$ cat config.mk
export PLATFORM = ihp-sg13g2
export DESIGN_NAME = dram_arbiter
export DESIGN_NICKNAME = d
export VERILOG_FILES = /design/src/rtl/dram_arbiter.sv
export SDC_FILE = /design/constraint.sdc
export NUM_CORES = 1
export LEC_CHECK = 0
export BUFFER_PORTS_ARGS = -buffer_cell sg13g2_buf_4
export CORE_UTILIZATION = 48
export CTS_BUF_LIST = sg13g2_buf_4 sg13g2_buf_8
export CTS_CLUSTER_DIAMETER = 200
export DETAILED_ROUTE_END_ITERATION = 16
export HOLD_SLACK_MARGIN = 0.02
export MAX_ROUTING_LAYER = Metal4
export PLACE_DENSITY_LB_ADDON = 0.12
export SYNTH_ARGS = -nofsm -noshare
export SYNTH_HDL_FRONTEND = slang
export SYNTH_SLANG_ARGS = --single-unit
$ cat constraint.sdc
create_clock -name i_clk -period 1.5 [get_ports i_clk]
set_input_delay 0.15 -clock i_clk [delete_from_list [all_inputs] [get_ports i_clk]]
set_output_delay 0.15 -clock i_clk [all_outputs]
set_load 0.05 [all_outputs]
$ cat src/rtl/dram_arbiter.sv
// dram_arbiter: shares one single-port DRAM among NUM_CORES requesters (optional DRAM_ARBITER_FIXED_PRIO_EN).
// Latency: strobe one cycle after the request is sampled, ack the cycle after that; one access per 3 cycles.
// Backpressure: requests are level-held until acked; unserved ones wait, withdrawn ones are dropped silently.
module dram_arbiter #(
  parameter int NUM_CORES = 4
) (
  input  logic                   i_clk,
  input  logic                   i_rst,
  input  logic [16*NUM_CORES-1:0] i_req_addr,
  input  logic [2*NUM_CORES-1:0]  i_req_read,
  input  logic [2*NUM_CORES-1:0]  i_req_write,
  input  logic [8*NUM_CORES-1:0]  i_req_wdata,
  output logic [NUM_CORES-1:0]    o_ack,
  output logic [7:0]              o_rdata,
  output logic [15:0]             o_mem_addr,
  output logic [1:0]              o_mem_sel,
  output logic                    o_mem_re,
  output logic                    o_mem_we,
  output logic [7:0]              o_mem_wdata,
  input  logic [7:0]              i_mem_rdata,
  output logic                    o_busy,
  output logic                    o_err
);
  localparam int IW  = (NUM_CORES > 1) ? $clog2(NUM_CORES) : 1;
  localparam int IW1 = IW + 1;
  localparam logic [NUM_CORES-1:0] ONE_HOT0 = NUM_CORES'(1);

  typedef enum logic [1:0] {IDLE, ISSUE, RESP} state_t;

  state_t               state;
  logic [IW-1:0]        win_q;
  logic                 is_wr_q;
  logic [NUM_CORES-1:0] req;
  logic [IW-1:0]        win;
  logic                 found;
  logic [1:0]           win_rcode;
  logic [1:0]           win_wcode;
  logic                 win_wr;

  // A core is requesting when either of its codes is nonzero
  for (genvar k = 0; k < NUM_CORES; k++) begin : g_req
    assign req[k] = (|i_req_read[2*k +: 2]) | (|i_req_write[2*k +: 2]);
  end

`ifdef DRAM_ARBITER_FIXED_PRIO_EN
  // Fixed priority: the lowest requesting index wins
  always_comb begin
    win   = '0;
    found = 1'b0;
    for (int i = NUM_CORES - 1; i >= 0; i--) begin
      if (req[i]) begin
        win   = IW'(i);
        found = 1'b1;
      end
    end
  end
`else
  logic [IW-1:0] ptr;
  logic [IW:0]   idx;

  // Round-robin: first requester found scanning upward from ptr, wrapping at NUM_CORES
  always_comb begin
    win   = '0;
    found = 1'b0;
    idx   = '0;
    for (int i = 0; i < NUM_CORES; i++) begin
      idx = {1'b0, ptr} + IW1'(i);
      if (idx >= IW1'(NUM_CORES)) idx = idx - IW1'(NUM_CORES);
      if (!found && req[idx[IW-1:0]]) begin
        win   = idx[IW-1:0];
        found = 1'b1;
      end
    end
  end
`endif

  assign win_rcode = i_req_read[2*win +: 2];
  assign win_wcode = i_req_write[2*win +: 2];
  // Both codes set is a protocol error and resolves to a write
  assign win_wr    = (win_wcode != 2'b00);

  assign o_busy  = (state != IDLE);
  // DRAM read data arrives registered, i.e. exactly in the RESP cycle
  assign o_rdata = (state == RESP && !is_wr_q) ? i_mem_rdata : 8'h00;

  // Access FSM: latch the winner in IDLE, strobe during ISSUE, ack during RESP
  always_ff @(posedge i_clk) begin
    if (i_rst) begin
      state       <= IDLE;
      win_q       <= '0;
      is_wr_q     <= 1'b0;
      o_ack       <= '0;
      o_mem_re    <= 1'b0;
      o_mem_we    <= 1'b0;
      o_err       <= 1'b0;
      o_mem_addr  <= '0;
      o_mem_sel   <= '0;
      o_mem_wdata <= '0;
`ifndef DRAM_ARBITER_FIXED_PRIO_EN
      ptr         <= '0;
`endif
    end else begin
      case (state)
        IDLE: begin
          if (found) begin
            state       <= ISSUE;
            win_q       <= win;
            is_wr_q     <= win_wr;
            o_mem_addr  <= i_req_addr[16*win +: 16];
            o_mem_sel   <= win_wr ? win_wcode : win_rcode;
            o_mem_wdata <= i_req_wdata[8*win +: 8];
            o_mem_re    <= !win_wr;
            o_mem_we    <= win_wr;
            if (win_rcode != 2'b00 && win_wcode != 2'b00) o_err <= 1'b1;
`ifndef DRAM_ARBITER_FIXED_PRIO_EN
            ptr         <= (win == IW'(NUM_CORES - 1)) ? '0 : win + IW'(1);
`endif
          end
        end
        ISSUE: begin
          state    <= RESP;
          o_mem_re <= 1'b0;
          o_mem_we <= 1'b0;
          o_ack    <= ONE_HOT0 << win_q;
        end
        RESP: begin
          state <= IDLE;
          o_ack <= '0;
        end
        default: state <= IDLE;
      endcase
    end
  end
endmodule

$ cat ihp-sg13g2_excerpts/config.mk
# Excerpt of ihp-sg13g2/config.mk
# A value set with ?= is a default, which the design's own settings replace.
export DONT_USE_CELLS += \
sg13g2_lgcp_1 \
sg13g2_sighold \
sg13g2_slgcp_1 \
sg13g2_dfrbp_2
export IO_PLACER_V ?= Metal2
export IO_PLACER_H ?= Metal3
export MIN_ROUTING_LAYER    ?= Metal2
export MAX_ROUTING_LAYER    ?= Metal5
$ cat ihp-sg13g2_excerpts/tech.lef
# Excerpt of ihp-sg13g2/lef/sg13g2_tech.lef
LAYER Metal2
  TYPE ROUTING ;
  DIRECTION VERTICAL ;
  PITCH 0.48 ;
  WIDTH 0.20 ;
END Metal2
LAYER Metal3
  TYPE ROUTING ;
  DIRECTION HORIZONTAL ;
  PITCH 0.42 ;
  WIDTH 0.20 ;
END Metal3
LAYER Metal4
  TYPE ROUTING ;
  DIRECTION VERTICAL ;
  PITCH 0.48 ;
  WIDTH 0.20 ;
END Metal4
LAYER Metal5
  TYPE ROUTING ;
  DIRECTION HORIZONTAL ;
  PITCH 0.42 ;
  WIDTH 0.20 ;
END Metal5
# Excerpt of ihp-sg13g2/lef/sg13g2_stdcell.lef
SITE CoreSite
  CLASS CORE ;
  SIZE 0.48 BY 3.78 ;
END CoreSite
$ cat ihp-sg13g2_excerpts/setRC.tcl
# Excerpt of ihp-sg13g2/setRC.tcl
# Resistance in kohm and capacitance in pF, per um of wire. Final timing uses extracted values instead.
set_layer_rc -layer Metal2 -resistance 2.53519E-03 -capacitance 1.69121E-04
set_layer_rc -layer Metal3 -resistance 1.54329E-03 -capacitance 1.82832E-04
set_layer_rc -layer Metal4 -resistance 6.31424E-04 -capacitance 1.66454E-04
set_layer_rc -layer Metal5 -resistance 6.84051E-04 -capacitance 8.57431E-05
set_wire_rc -signal -resistance 2.07259E-03 -capacitance 1.73072E-04
set_wire_rc -clock -resistance 2.48603E-03 -capacitance 1.44812E-04
$ cat ihp-sg13g2_excerpts/cells.lib
/* An excerpt, not the whole library; the values are those that the flow read. Cells: for some kinds
   of gate, the type with the most instances after synthesis of the first run. It also covers part
   of the worst setup path after layout of the first run. Delay tables are given for some arcs of
   that path, cut to the rows and columns near its slews and loads. Everything else is left out. */
/* ihp-sg13g2/lib/sg13g2_stdcell_typ_1p20V_25C.lib */
library (sg13g2_stdcell_typ_1p20V_25C) {
  delay_model : table_lookup;
  capacitive_load_unit (1,pf);
  leakage_power_unit : "1pW";
  time_unit : "1ns";
  voltage_unit : "1V";
  input_threshold_pct_fall : 50;
  input_threshold_pct_rise : 50;
  nom_temperature : 25;
  nom_voltage : 1.2;
  output_threshold_pct_fall : 50;
  output_threshold_pct_rise : 50;
  slew_lower_threshold_pct_fall : 20;
  slew_lower_threshold_pct_rise : 20;
  slew_upper_threshold_pct_fall : 80;
  slew_upper_threshold_pct_rise : 80;
  operating_conditions (sg13g2_stdcell_typ_1p20V_25C) {
    process : 1;
    temperature : 25;
    voltage : 1.2;
  }
  lu_table_template (TIMING_DELAY_7x7ds1) {
    variable_1 : input_net_transition;
    variable_2 : total_output_net_capacitance;
  }
  cell (sg13g2_and2_1) {
    area : 9.072;
    pin (X) {
      direction : "output";
      function : "(A*B)";
      timing () {
        related_pin : "B";
        timing_sense : positive_unate;
        timing_type : combinational;
        cell_rise (TIMING_DELAY_7x7ds1) {
          index_1 ("0.3294, 0.6408");
          index_2 ("0.001, 0.0234");
          values ( \
            "0.153264, 0.226618", \
            "0.194895, 0.275986" \
          );
        }
      }
    }
    pin (A) {
      direction : "input";
      capacitance : 0.00254256;
    }
    pin (B) {
      direction : "input";
      capacitance : 0.00253612;
    }
  }
  cell (sg13g2_buf_1) {
    area : 7.2576;
    pin (X) {
      direction : "output";
      function : "A";
      timing () {
        related_pin : "A";
        timing_sense : positive_unate;
        timing_type : combinational;
        cell_fall (TIMING_DELAY_7x7ds1) {
          index_1 ("0.0186, 0.0966");
          index_2 ("0.0234, 0.039");
          values ( \
            "0.107891, 0.142774", \
            "0.142136, 0.177085" \
          );
        }
      }
    }
    pin (A) {
      direction : "input";
      capacitance : 0.00226339;
    }
  }
  cell (sg13g2_buf_4) {
    area : 14.5152;
    pin (X) {
      direction : "output";
      function : "A";
      timing () {
        related_pin : "A";
        timing_sense : positive_unate;
        timing_type : combinational;
        cell_rise (TIMING_DELAY_7x7ds1) {
          index_1 ("0.0186, 0.0966, 0.174");
          index_2 ("0.001, 0.0936");
          values ( \
            "0.0708627, 0.146472", \
            "0.112562, 0.189354", \
            "0.142069, 0.221334" \
          );
        }
      }
    }
    pin (A) {
      direction : "input";
      capacitance : 0.00370215;
    }
  }
  cell (sg13g2_dfrbpq_1) {
    area : 48.9888;
    cell_leakage_power : 510.516;
    pin (Q) {
      direction : "output";
      function : "IQ";
      timing () {
        related_pin : "CLK";
        timing_sense : non_unate;
        timing_type : rising_edge;
        cell_fall (TIMING_DELAY_7x7ds1) {
          index_1 ("0.0186, 0.0966");
          index_2 ("0.001, 0.0234, 0.039");
          values ( \
            "0.154285, 0.209118, 0.243731", \
            "0.191894, 0.246853, 0.281603" \
          );
        }
      }
    }
    pin (CLK) {
      direction : "input";
      capacitance : 0.00276968;
    }
    pin (D) {
      direction : "input";
      capacitance : 0.00141962;
    }
    pin (RESET_B) {
      direction : "input";
      capacitance : 0.00508666;
    }
    ff (IQ,IQN) {
      clear : "RESET_B'";
      clocked_on : "CLK";
      next_state : "D";
    }
  }
  cell (sg13g2_mux2_1) {
    area : 18.144;
    cell_leakage_power : 246.339;
    pin (X) {
      direction : "output";
      function : "(!S*A0)+(S*A1)";
    }
    pin (A0) {
      direction : "input";
      capacitance : 0.00278055;
    }
    pin (A1) {
      direction : "input";
      capacitance : 0.00288461;
    }
    pin (S) {
      direction : "input";
      capacitance : 0.00505031;
    }
  }
  cell (sg13g2_nand2_1) {
    area : 7.2576;
    cell_leakage_power : 81.2456;
    pin (Y) {
      direction : "output";
      function : "!(A*B)";
    }
    pin (A) {
      direction : "input";
      capacitance : 0.00288593;
    }
    pin (B) {
      direction : "input";
      capacitance : 0.00297812;
    }
  }
  cell (sg13g2_nor3_1) {
    area : 9.072;
    pin (Y) {
      direction : "output";
      function : "!(A+B+C)";
      timing () {
        related_pin : "A";
        timing_sense : negative_unate;
        timing_type : combinational;
        cell_rise (TIMING_DELAY_7x7ds1) {
          index_1 ("0.0966, 0.174");
          index_2 ("0.0234, 0.039, 0.0648");
          values ( \
            "0.302984, 0.439952, 0.666129", \
            "0.324683, 0.461865, 0.68812" \
          );
        }
      }
    }
    pin (A) {
      direction : "input";
      capacitance : 0.00301098;
    }
    pin (B) {
      direction : "input";
      capacitance : 0.00302226;
    }
    pin (C) {
      direction : "input";
      capacitance : 0.00289876;
    }
  }
}
* Cells and area after synthesis of the first run, for the excerpt's cell types
** Cells by type
- dfrbpq_1 :: number 40, total area 1959.6 um^2
- nand2_1 :: number 40, total area 290.3 um^2
- mux2_1 :: number 30, total area 544.3 um^2
- buf_1 :: number 10, total area 72.6 um^2
- and2_1 :: number 8, total area 72.6 um^2
- nor3_1 :: number 5, total area 45.4 um^2
- buf_4 :: number 1, total area 14.5 um^2
- other types (22) :: number 140, total area 1732.0 um^2
- total :: number 274, total area 4731.2 um^2

* Slew, load and delay along the final worst setup path of the first run
Loads are pin plus wire capacitance. Wire resistance can move a delay away from a plain table lookup.
** Launch
- Path kind :: register to output
- Launch clock arrival :: 0.2241 ns
** Arc by arc
- dfrbpq_1 :: timing arc CLK->Q, edges rise->fall, input wire delay 0.0000 ns, input transition 0.0408 ns, output load 0.0078 pF, arc delay 0.1815 ns, output arrival 0.4056 ns
- buf_1 :: timing arc A->X, edges fall->fall, input wire delay 0.0000 ns, input transition 0.0328 ns, output load 0.0369 pF, arc delay 0.1442 ns, output arrival 0.5499 ns
- nor3_1 :: timing arc A->Y, edges fall->rise, input wire delay 0.0002 ns, input transition 0.1194 ns, output load 0.0300 pF, arc delay 0.3668 ns, output arrival 0.9168 ns
- and2_1 :: timing arc B->X, edges rise->rise, input wire delay 0.0002 ns, input transition 0.3965 ns, output load 0.0064 pF, arc delay 0.1802 ns, output arrival 1.0973 ns
- buf_4 :: timing arc A->X, edges rise->rise, input wire delay 0.0001 ns, input transition 0.0471 ns, output load 0.0565 pF, arc delay 0.1309 ns, output arrival 1.2283 ns
** At the end point
- Arrival :: 1.2296 ns
- Data required time :: 1.3500 ns
- Setup slack :: 0.1204 ns

==> results of run 1 <==
==> synthesized netlist by cell type, types with 2 or more instances <==
cell	number	area share [%]
nand3_1	2	0.38
inv_1	10	1.2
nor4_2	2	0.92
or4_1	4	1.2
dfrbpq_1	40	41
buf_2	9	1.7
a22oi_1	20	4.6
mux2_1	30	12
nand2b_1	2	0.38
a21oi_1	18	3.5
buf_1	10	1.5
nor3_1	5	0.96
nor2_1	20	3.1
and2_1	8	1.5
nor2b_1	2	0.38
nor4_1	2	0.46
mux4_1	14	11
nand4_1	2	0.46
o21ai_1	25	4.8
nand2_1	40	6.1
==> final timing paths <==
path | endpoint | slack (ns) | start | cells past startpoint
setup / recovery | o_rdata[5] | 0.12 | state[0]$_SDFFE_PP0P_ | 4
hold / removal | o_mem_wdata[4]$_SDFFE_PP0P_ | 0.10 | i_rst | 2
setup reg to reg | o_mem_sel[1]$_SDFFE_PP0P_ | 0.13 | ptr[1]$_SDFFE_PP0P_ | 8
hold reg to reg | o_mem_addr[10]$_SDFFE_PP0P_ | 0.30 | o_mem_addr[10]$_SDFFE_PP0P_ | 2
==> critical path: stages, from the launching register on <==
cell	delay (ns)
dfrbpq_1	0.18
buf_1	0.14
nor3_1	0.37
and2_1	0.18
buf_4	0.13
==> stage by stage <==
step / std cells / hold WS (ns)
floorplan: 313 / 0.2920
global placement: 493 / 0.2743
detailed placement: 493 / 0.2920
CTS: 502 / 0.09249
global route: 502 / 0.08547
finish: 502 / 0.1001
==> sequential cells by signal, summed over array words and instances (netlist names) <==
| name | flops |
|---|---|
| o_mem_re | 1 |
| o_mem_addr | 16 |
| o_mem_sel | 2 |
| o_mem_wdata | 8 |
| win_q | 2 |
| o_mem_we | 1 |
| o_err | 1 |
| is_wr_q | 1 |
| ptr | 2 |
| o_ack | 4 |
| state | 2 |
==> cells in the final DEF (no fill, tap or decap) <==
cell type | Yosys | layout
buf_4 | 1 | 178
nand2_1 | 40 | 40
dfrbpq_1 | 40 | 40
tiehi | 1 | 40
mux2_1 | 30 | 30
o21ai_1 | 25 | 25
buf_1 | 10 | 22
nor2_1 | 20 | 20
a22oi_1 | 20 | 20
a21oi_1 | 18 | 18
mux4_1 | 14 | 14
inv_1 | 10 | 10
and2_1 | 8 | 8
buf_2 | 9 | 8
nor3_1 | 5 | 5
or4_1 | 4 | 4
nor4_1 | 2 | 2
nor4_2 | 2 | 2
nor2b_1 | 2 | 2
nand4_1 | 2 | 2
nand3_1 | 2 | 2
nand2b_1 | 2 | 2
buf_8 | 1 | 2
nor2_2 | 1 | 1
and3_1 | 1 | 1
nand3b_1 | 1 | 1
a221oi_1 | 1 | 1
xor2_1 | 1 | 1
xnor2_1 | 1 | 1
==> layout make-up <==
cell class,instances,share of cell area (%)
Multi-Input combinational cell,202,32.77
Tie cell,40,3.777
Timing Repair Buffer,201,35.55
Inverter,10,0.7082
Sequential cell,40,25.50
Clock buffer,9,1.700
==> report_power, final <==
group / switching, mW / internal, mW
Sequential: 0.0734 / 1.68
Clock: 0.235 / 0.220
Combinational: 0.788 / 0.896
Total: 1.10 / 2.79
==> logic make-up (layout without fill, tap and decap cells) <==
group | Yosys count | in the layout
and+or+nand+nor | 92 | 92
AOI/OAI and AO/OA | 64 | 64
muxes | 44 | 44
DFF | 40 | 40
buffers and inverters | 31 | 220
xor gates and xnor gates | 2 | 2
other | 1 | 40
==> metal layers <==
metal	vias up	routed length (µm)	global-route usage, %
Metal2	1204	7772	27.95
Metal4	0	406	0.1565
Metal5	-	0	-
Metal1	1458	-	-
Metal3	77	5617	15.05
==> qor.csv, run 1 <==
stage;metric;value;unit
outcome;result of the run;finished, final reports clean;
clock_network;Post-CTS Hold Buffers;0;
clock_network;post-CTS setup buffer count;0;
final_layout;fillers;374;
worst_setup_path;Worst Path Required;1.35;ns
global_routing;Total Routing Usage GR;14.45;%
flow_run;maxcap violations;0;
timing;Final period util;91.97;%
final_layout;Syn-to-layout area delta;62.42;%
power;Pwr Total;3.888;mW
timing;Fin. Hold Viols;0;
final_layout;ratio of cells with drive above 1 in the final layout;38.05;%
final_layout;FF/Latch Area;1960;µm²
clock_network;clk slew on worst S/H paths;0.04;ns
timing;fin crit period;1.380;ns
clock_network;CTS sink count;40;
worst_setup_path;Critical Path AT;1.23;ns
clock_network;Num CTS Buffers;9;
power;VDD IR max;3469;µV
timing;Worst Skew;0.002681;ns
routing;drt first pass iters;4;
worst_setup_path;CP Max Fanout;8;
routing;Final ANT Viol Nets;0;
logic_synthesis;Mapped Avg Cell Area;17.27;µm²
worst_setup_path;CP Class;flip-flop to output pin;
logic_synthesis;XOR/XNOR Fraction of Synth Area;0.6136;%
logic_synthesis;Top FF cell, synth;dfrbpq_1;
floorplan;Row Count;25;
final_layout;final core utilization;82.25;%
timing;Slew @ Worst Pin;0.3965;ns
timing;max-fanout violation count;0;
clock_network;H-tree levels;3;
floorplan;DIE WIDTH;134.3;µm
clock_network;maximum buffer depth of the clock tree;2;
timing;final setup vio count;0;
global_routing;Congestion Overflow GR;0;
logic_synthesis;FF+latch count, synth;40;
timing;unrepaired setup endpoints after global routing;false;
routing;Starting DRT DRC Count;161;
timing;setup tns final;0;ns
timing;relative slew slack;84.19;%
final_layout;antenna diode count;0;
logic_synthesis;largest family of logic cells by synthesized area;multiplexers;
global_routing;vias in the first global route;2929;
clock_network;latest clock arrival within the worst-skew pair;0.22;ns
worst_setup_path;Critical Path Sink Type;output pin;
clock_network;CTS-repair resized insts;0;
routing;routed len/inst;27.48;µm
power;P per Cell Area;505.9;nW/µm²
worst_hold_path;worst min-delay path category;input port to flip-flop;
logic_synthesis;synthesized cell area;4732;µm²
final_layout;area of the multi-input gates;2518;µm²
floorplan;Taps Inserted;0;
floorplan;die area;18030;µm²
logic_synthesis;Seq/Total Area, Yosys;41.42;%
routing;Vias;2739;
place;pre-CTS setup slack;-0.009163;ns
timing;final worst slack;0.1204;ns
floorplan;initial core utilization;50.64;%
power;Leak;176.9;nW
floorplan;I/O Pins;164;
floorplan;Die H;134.3;µm
global_routing;initial antenna violation count;0;
floorplan;Core ar.;9344;µm²
logic_synthesis;synth unique cells;29;
final_layout;Total Nets Final;626;
logic_synthesis;Syn Inst Count;274;
place;IO Port Bufs;163;
place;DP Area;7555;µm²
clock_network;CTS root buf;buf_4;
logic_synthesis;Synth Warn #;1;
global_routing;first-pass GRT wire length;20.48;mm
logic_synthesis;Compound-Gate Fraction of Synth Area;13.14;%
logic_synthesis;multiplexer area fraction after synthesis;22.78;%
place;DP HPWL;11.99;mm
place;RD Place Congestion;0.7487;
routing;Total Wirelength;13.80;mm
routing;vias per inst;5.456;
global_routing;largest net degree at the start of global routing;9;
clock_network;CTS tree;built;
worst_setup_path;CP startpoint kind;flip-flop;
routing;DRC violations left;0;
logic_synthesis;simple-gate share of the synthesized area;16.68;%
final_layout;Final Cell Area;7686;µm²
timing;FMAX;724.9;MHz
timing;Pins Over Slew Limit;0;
No activity file was read; power rests on OpenSTA's default activity.
==> inputs of run 2 (changes only) <==
- CORE_MARGIN: not set -> 17
==> qor.csv, run 2 (synthesis gave the netlist of run 1 again) <==
stage;metric;value;unit;change
worst_setup_path;CP Class;flip-flop to flip-flop;;
worst_setup_path;critical path buffer and inverter count;3;;+1
final_layout;Total Nets Final;622;;-0.64%
worst_setup_path;slowest library cell on the worst path;dfrbpq_1;;
routing;vias per inst;5.464;;+0.14%
final_layout;final core utilization;81.75;%;-0.50 points
final_layout;most common cell after layout, fill and taps aside;buf_4;;
final_layout;antenna diode count;0;;unchanged
floorplan;Taps Inserted;0;;unchanged
timing;unrepaired setup endpoints after global routing;false;;
clock_network;latest clock arrival within the worst-skew pair;0.22;ns;about the same
worst_setup_path;CP Cell Sequence;nor2b_1 > a22oi_1 > o21ai_1 > buf_4 > buf_4 > buf_1 > mux2_1 > a22oi_1 > o21ai_1;;
outcome;result of the run;finished, final reports clean;;
routing;Starting DRT DRC Count;123;;-24%
timing;max-fanout violation count;0;;unchanged
routing;Total Wirelength;13.57;mm;-1.7%
global_routing;largest net degree at the start of global routing;9;;unchanged
global_routing;first-pass GRT wire length;20.57;mm;+0.46%
global_routing;initial antenna violation count;0;;unchanged
final_layout;Finished Layout Cells;498;;-0.80%
final_layout;area of the multi-input gates;2526;µm²;+0.29%
global_routing;Total Routing Usage GR;14.58;%;+0.13 points
timing;FMAX;733.5;MHz;+1.2%
clock_network;clk slew on worst S/H paths;0.04;ns;about the same
floorplan;DIE WIDTH;133.3;µm;-0.74%
clock_network;CTS root buf;buf_4;;
timing;final setup vio count;0;;unchanged
worst_setup_path;Critical Path Sink Type;flip-flop;;
clock_network;H-tree levels;3;;unchanged
place;IO Port Bufs;163;;unchanged
worst_setup_path;Crit path max-delay family;buffers and inverters;;
place;DP HPWL;11.77;mm;-1.8%
timing;fin crit period;1.363;ns;-0.01618 ns
final_layout;commonest non-fill, non-tap cells in the layout;179 x buf_4, 40 x nand2_1, 40 x dfrbpq_1, 40 x tiehi, 30 x mux2_1;;
global_routing;Congestion Overflow GR;0;;unchanged
power;Leak;176.8;nW;about the same
clock_network;CTS tree;built;;
final_layout;ratio of cells with drive above 1 in the final layout;38.35;%;+0.31 points
clock_network;CTS sink count;40;;unchanged
timing;Worst Skew;0.002235;ns;-0.0004465 ns
place;RD Place Congestion;0.7637;;+2.0%
worst_hold_path;worst min-delay path category;input port to flip-flop;;
final_layout;Syn-to-layout area delta;61.43;%;
final_layout;FF/Latch Area;1960;µm²;unchanged
final_layout;max FFs per register;16;;unchanged
power;Pwr Total;3.851;mW;-0.95%
floorplan;I/O Pins;164;;unchanged
routing;DRC violations left;0;;unchanged
timing;setup tns final;0;ns;unchanged
worst_setup_path;crit-path max cell delay;0.24;ns;-0.13 ns
final_layout;fillers;380;;+1.6%
worst_setup_path;CP startpoint kind;flip-flop;;
worst_setup_path;CP Max Fanout;8;;unchanged
worst_setup_path;Worst Path Required;1.60;ns;+0.25 ns
timing;Fin. Hold Viols;0;;unchanged
place;Placed Cells;489;;-0.81%
routing;drt first pass iters;4;;unchanged
final_layout;Biggest register;o_mem_addr;;
power;P per Cell Area;504.2;nW/µm²;-0.34%
global_routing;vias in the first global route;2916;;-0.44%
floorplan;Row Count;25;;unchanged
clock_network;Post-CTS Hold Buffers;0;;unchanged
clock_network;post-CTS setup buffer count;0;;unchanged
floorplan;initial core utilization;50.64;%;unchanged
timing;relative slew slack;90.84;%;+6.7 points
timing;Pins Over Slew Limit;0;;unchanged
routing;Vias;2721;;-0.66%
floorplan;Die H;133.3;µm;-0.74%
flow_run;maxcap violations;0;;unchanged
routing;Final ANT Viol Nets;0;;unchanged
timing;Slew @ Worst Pin;0.2296;ns;-0.1670 ns
routing;routed len/inst;27.24;µm;-0.88%
floorplan;Core ar.;9344;µm²;unchanged
worst_setup_path;Critical Path AT;1.47;ns;+0.24 ns
clock_network;maximum buffer depth of the clock tree;2;;unchanged
timing;Final period util;90.89;%;-1.1 points
final_layout;largest registers;o_mem_addr x16, o_mem_wdata x8, o_ack x4;;
floorplan;die area;17770;µm²;-1.5%
power;VDD IR max;4728;µV;+36%
clock_network;Num CTS Buffers;9;;unchanged
==> run 2: layer usage <==
layer	track usage (%)	wire, µm
Metal2	27.92	7635
Metal3	15.52	5579
Metal4	0	350
Metal5	-	0
==> run 2: path summary, 6_finish.rpt <==
check | to | startpoint | cells after the start | slack [ns]
worst max register to register | o_mem_addr[6]$_SDFFE_PP0P_ | ptr[1]$_SDFFE_PP0P_ | 9 | 0.14
worst max-delay path | o_mem_addr[6]$_SDFFE_PP0P_ | ptr[1]$_SDFFE_PP0P_ | 9 | 0.14
worst min-delay path | is_wr_q$_SDFFE_PP0P_ | i_rst | 2 | 0.09
worst min register to register | o_err$_SDFFE_PP0P_ | o_err$_SDFFE_PP0P_ | 2 | 0.29
==> run 2: area by class of cell <==
| cell class | instances | share of cell area (%) |
|---|---|---|
| inverters | 10 | 0.7126 |
| multi-input cells | 202 | 33.06 |
| clock buffers | 9 | 1.710 |
| tie cells | 40 | 3.800 |
| repair buffers | 197 | 35.06 |
| flip-flops and latches | 40 | 25.65 |
==> run 2: stage by stage <==
stage               setup slack [ns]  hold WS (ns)  instance area, µm²
floorplan                     0.1183        0.2920                5015
global placement             0.07211        0.2752                7501
detailed placement          0.009702        0.2801                7501
CTS                          0.09995       0.08191                7631
global route                 0.01164       0.07747                7639
finish                        0.1366       0.08832                7639
==> run 2: power by group <==
group | switching (mW) | internal, mW
clock | 0.233 | 0.220
sequential | 0.0734 | 1.68
combinational | 0.775 | 0.873
==> run 2: timing repair <==
item / 4_1_cts / 5_1_grt
gates resized for setup: 0 / 1
hold endpoints to repair: 0 / 0
endpoints found under the setup margin: 0 / 8
==> run 2: worst register-to-register path: stages (launching register included) <==
cell      delay, ns
dfrbpq_1       0.24
nor2b_1        0.13
a22oi_1        0.07
o21ai_1        0.08
buf_4          0.16
buf_4          0.13
buf_1          0.11
mux2_1         0.17
a22oi_1        0.08
o21ai_1        0.07
==> inputs of run 3 (changes only) <==
--- a/config.mk
+++ b/config.mk
@@ -11,3 +11,4 @@
 export CTS_BUF_LIST = sg13g2_buf_4 sg13g2_buf_8
-export CTS_CLUSTER_DIAMETER = 200
+export CTS_CLUSTER_DIAMETER = 120
+export CTS_CLUSTER_SIZE = 7
 export DETAILED_ROUTE_END_ITERATION = 16
==> constraint.sdc (replaced) <==
create_clock -name i_clk -period 1.5 [get_ports i_clk]
set_input_delay 0.3 -clock i_clk [delete_from_list [all_inputs] [get_ports i_clk]]
set_output_delay 0.3 -clock i_clk [all_outputs]
set_load 0.05 [all_outputs]
==> qor.csv, run 3 (synthesis gave the netlist of run 1 again) <==
stage;metric;value;unit;change
clock_network;clk slew on worst S/H paths;0.04;ns;about the same
global_routing;largest net degree at the start of global routing;9;;unchanged
floorplan;Die H;133.3;µm;unchanged
clock_network;maximum buffer depth of the clock tree;2;;unchanged
place;DP HPWL;12.45;mm;+5.7%
routing;DRC violations left;0;;unchanged
floorplan;DIE WIDTH;133.3;µm;unchanged
worst_setup_path;Worst Path Required;1.59;ns;about the same
worst_hold_path;worst min-delay path category;input port to flip-flop;;
final_layout;fillers;368;;-3.2%
final_layout;ratio of cells with drive above 1 in the final layout;38.20;%;-0.16 points
routing;drt first pass iters;4;;unchanged
clock_network;Post-CTS Hold Buffers;0;;unchanged
clock_network;latest clock arrival within the worst-skew pair;0.23;ns;about the same
timing;Pins Over Slew Limit;0;;unchanged
final_layout;Total Nets Final;645;;+3.7%
outcome;result of the run;finished, final reports clean;;
routing;Vias;2817;;+3.5%
power;P per Cell Area;496.3;nW/µm²;-1.6%
timing;Final period util;93.41;%;+2.5 points
clock_network;Num CTS Buffers;9;;unchanged
worst_setup_path;CP Max Fanout;6;;-2
final_layout;Biggest register;o_mem_addr;;
final_layout;max FFs per register;16;;unchanged
global_routing;vias in the first global route;2991;;+2.6%
place;pre-CTS setup slack;-0.1608;ns;-0.1705 ns
worst_setup_path;Critical Path AT;1.49;ns;+0.02 ns
global_routing;Congestion Overflow GR;0;;unchanged
routing;vias per inst;5.407;;-1.0%
final_layout;final core utilization;85.09;%;+3.3 points
floorplan;I/O Pins;164;;unchanged
place;IO Port Bufs;163;;unchanged
clock_network;CTS sink count;40;;unchanged
clock_network;CTS root buf;buf_4;;
floorplan;Row Count;25;;unchanged
clock_network;CTS tree;built;;
timing;Slew @ Worst Pin;0.2156;ns;-0.01395 ns
timing;fin crit period;1.401;ns;+0.03767 ns
floorplan;initial core utilization;50.64;%;unchanged
power;Leak;164.1;nW;-7.2%
flow_run;maxcap violations;0;;unchanged
floorplan;die area;17770;µm²;unchanged
timing;unrepaired setup endpoints after global routing;false;;
timing;relative slew slack;91.40;%;+0.56 points
timing;final setup vio count;0;;unchanged
timing;Worst Skew;0.003199;ns;+0.0009644 ns
timing;max-fanout violation count;0;;unchanged
clock_network;H-tree levels;3;;unchanged
global_routing;first-pass GRT wire length;21.22;mm;+3.2%
timing;Fin. Hold Viols;0;;unchanged
power;VDD IR max;4262;µV;-9.9%
timing;final worst slack;0.09892;ns;-0.03767 ns
global_routing;initial antenna violation count;0;;unchanged
worst_setup_path;CP startpoint kind;input port;;
routing;Final ANT Viol Nets;0;;unchanged
final_layout;antenna diode count;0;;unchanged
timing;WHS;0.2551;ns;+0.1668 ns
final_layout;Finished Layout Cells;521;;+4.6%
routing;routed len/inst;27.18;µm;-0.21%
final_layout;largest registers;o_mem_addr x16, o_mem_wdata x8, o_ack x4;;
routing;Total Wirelength;14.16;mm;+4.4%
final_layout;most common cell after layout, fill and taps aside;buf_4;;
final_layout;Syn-to-layout area delta;68.02;%;
place;Placed Cells;511;;+4.5%
worst_setup_path;CP Class;input port to flip-flop;;
floorplan;Core ar.;9344;µm²;unchanged
final_layout;commonest non-fill, non-tap cells in the layout;178 x buf_4, 40 x nand2_1, 40 x dfrbpq_1, 40 x tiehi, 35 x buf_1;;
routing;Starting DRT DRC Count;196;;+59%
timing;FMAX;713.7;MHz;-2.7%
worst_setup_path;Critical Path Sink Type;flip-flop;;
place;RD Place Congestion;0.7464;;-2.3%
global_routing;Total Routing Usage GR;15.23;%;+0.65 points
floorplan;Taps Inserted;0;;unchanged
-- run 3: cell types whose count changed in the layout (fill, tap and decap cells not counted) --
cell / previous run / this run
buf_16: 0 / 1
buf_8: 0 / 7
and3_1: 1 / 0
buf_1: 19 / 35
buf_4: 179 / 178
and3_2: 0 / 1
-- run 3: power by group --
part / switching [mW] / internal, mW / total, mW
logic: 0.789 / 0.947 / 1.74
clock network: 0.237 / 0.220 / 0.457
registers: 0.0768 / 1.68 / 1.75
total: 1.10 / 2.84 / 3.95
-- run 3: timing repair --
| item | 4_1_cts | 5_1_grt |
|---|---|---|
| gates resized for setup | 1 | 2 |
| setup buffers | 0 | 1 |
| pin swaps | 0 | 2 |
| cloned | 0 | 0 |
| endpoints found under the setup margin | 8 | 4 |
-- run 3: area by class of cell --
cell class | instances | area, µm² | area share, %
Clock buffer | 9 | 130.6 | 1.643
Inverter | 10 | 54.43 | 0.6846
Multi-Input combinational cell | 202 | 2526 | 31.77
Sequential cell | 40 | 1960 | 24.65
Tie cell | 40 | 290.3 | 3.651
Timing Repair Buffer | 220 | 2990 | 37.61
-- run 3: path summary, 6_finish.rpt --
| kind | from | slack [ns] | to | depth (start not counted) |
|---|---|---|---|---|
| max reg2reg | ptr[1]$_SDFFE_PP0P_ | 0.12 | o_mem_re$_SDFFE_PP0P_ | 7 |
| min | i_rst | 0.26 | o_mem_wdata[3]$_SDFFE_PP0P_ | 2 |
| min reg2reg | o_err$_SDFFE_PP0P_ | 0.30 | o_err$_SDFFE_PP0P_ | 2 |
| max | i_req_write[0] | 0.1 | o_mem_re$_SDFFE_PP0P_ | 8 |
-- run 3: stage by stage --
stage / instance area, µm² / power, mW / TNS (ns)
2_1_floorplan: 5015 / 2.828 / 0
3_3_place_gp: 7787 / 3.454 / -1.485
3_5_place_dp: 7787 / 3.502 / -2.880
4_1_cts: 7925 / 3.960 / 0
5_1_grt: 7951 / 4.123 / 0
6_report: 7951 / 3.946 / 0
-- run 3: worst max-delay path: stages --
cell      delay, ns
buf_4          0.07
or4_1          0.15
a21oi_1        0.10
o21ai_1        0.16
buf_4          0.19
mux4_1         0.26
nand3b_1       0.13
a221oi_1       0.13
-- run 3: metal layers --
metal   share of wire, %  wire length, µm  track usage [%]
Metal2                57             8075            30.01
Metal3                39             5459            15.12
Metal4               4.4              626           0.6070
Metal5                 0                0                -
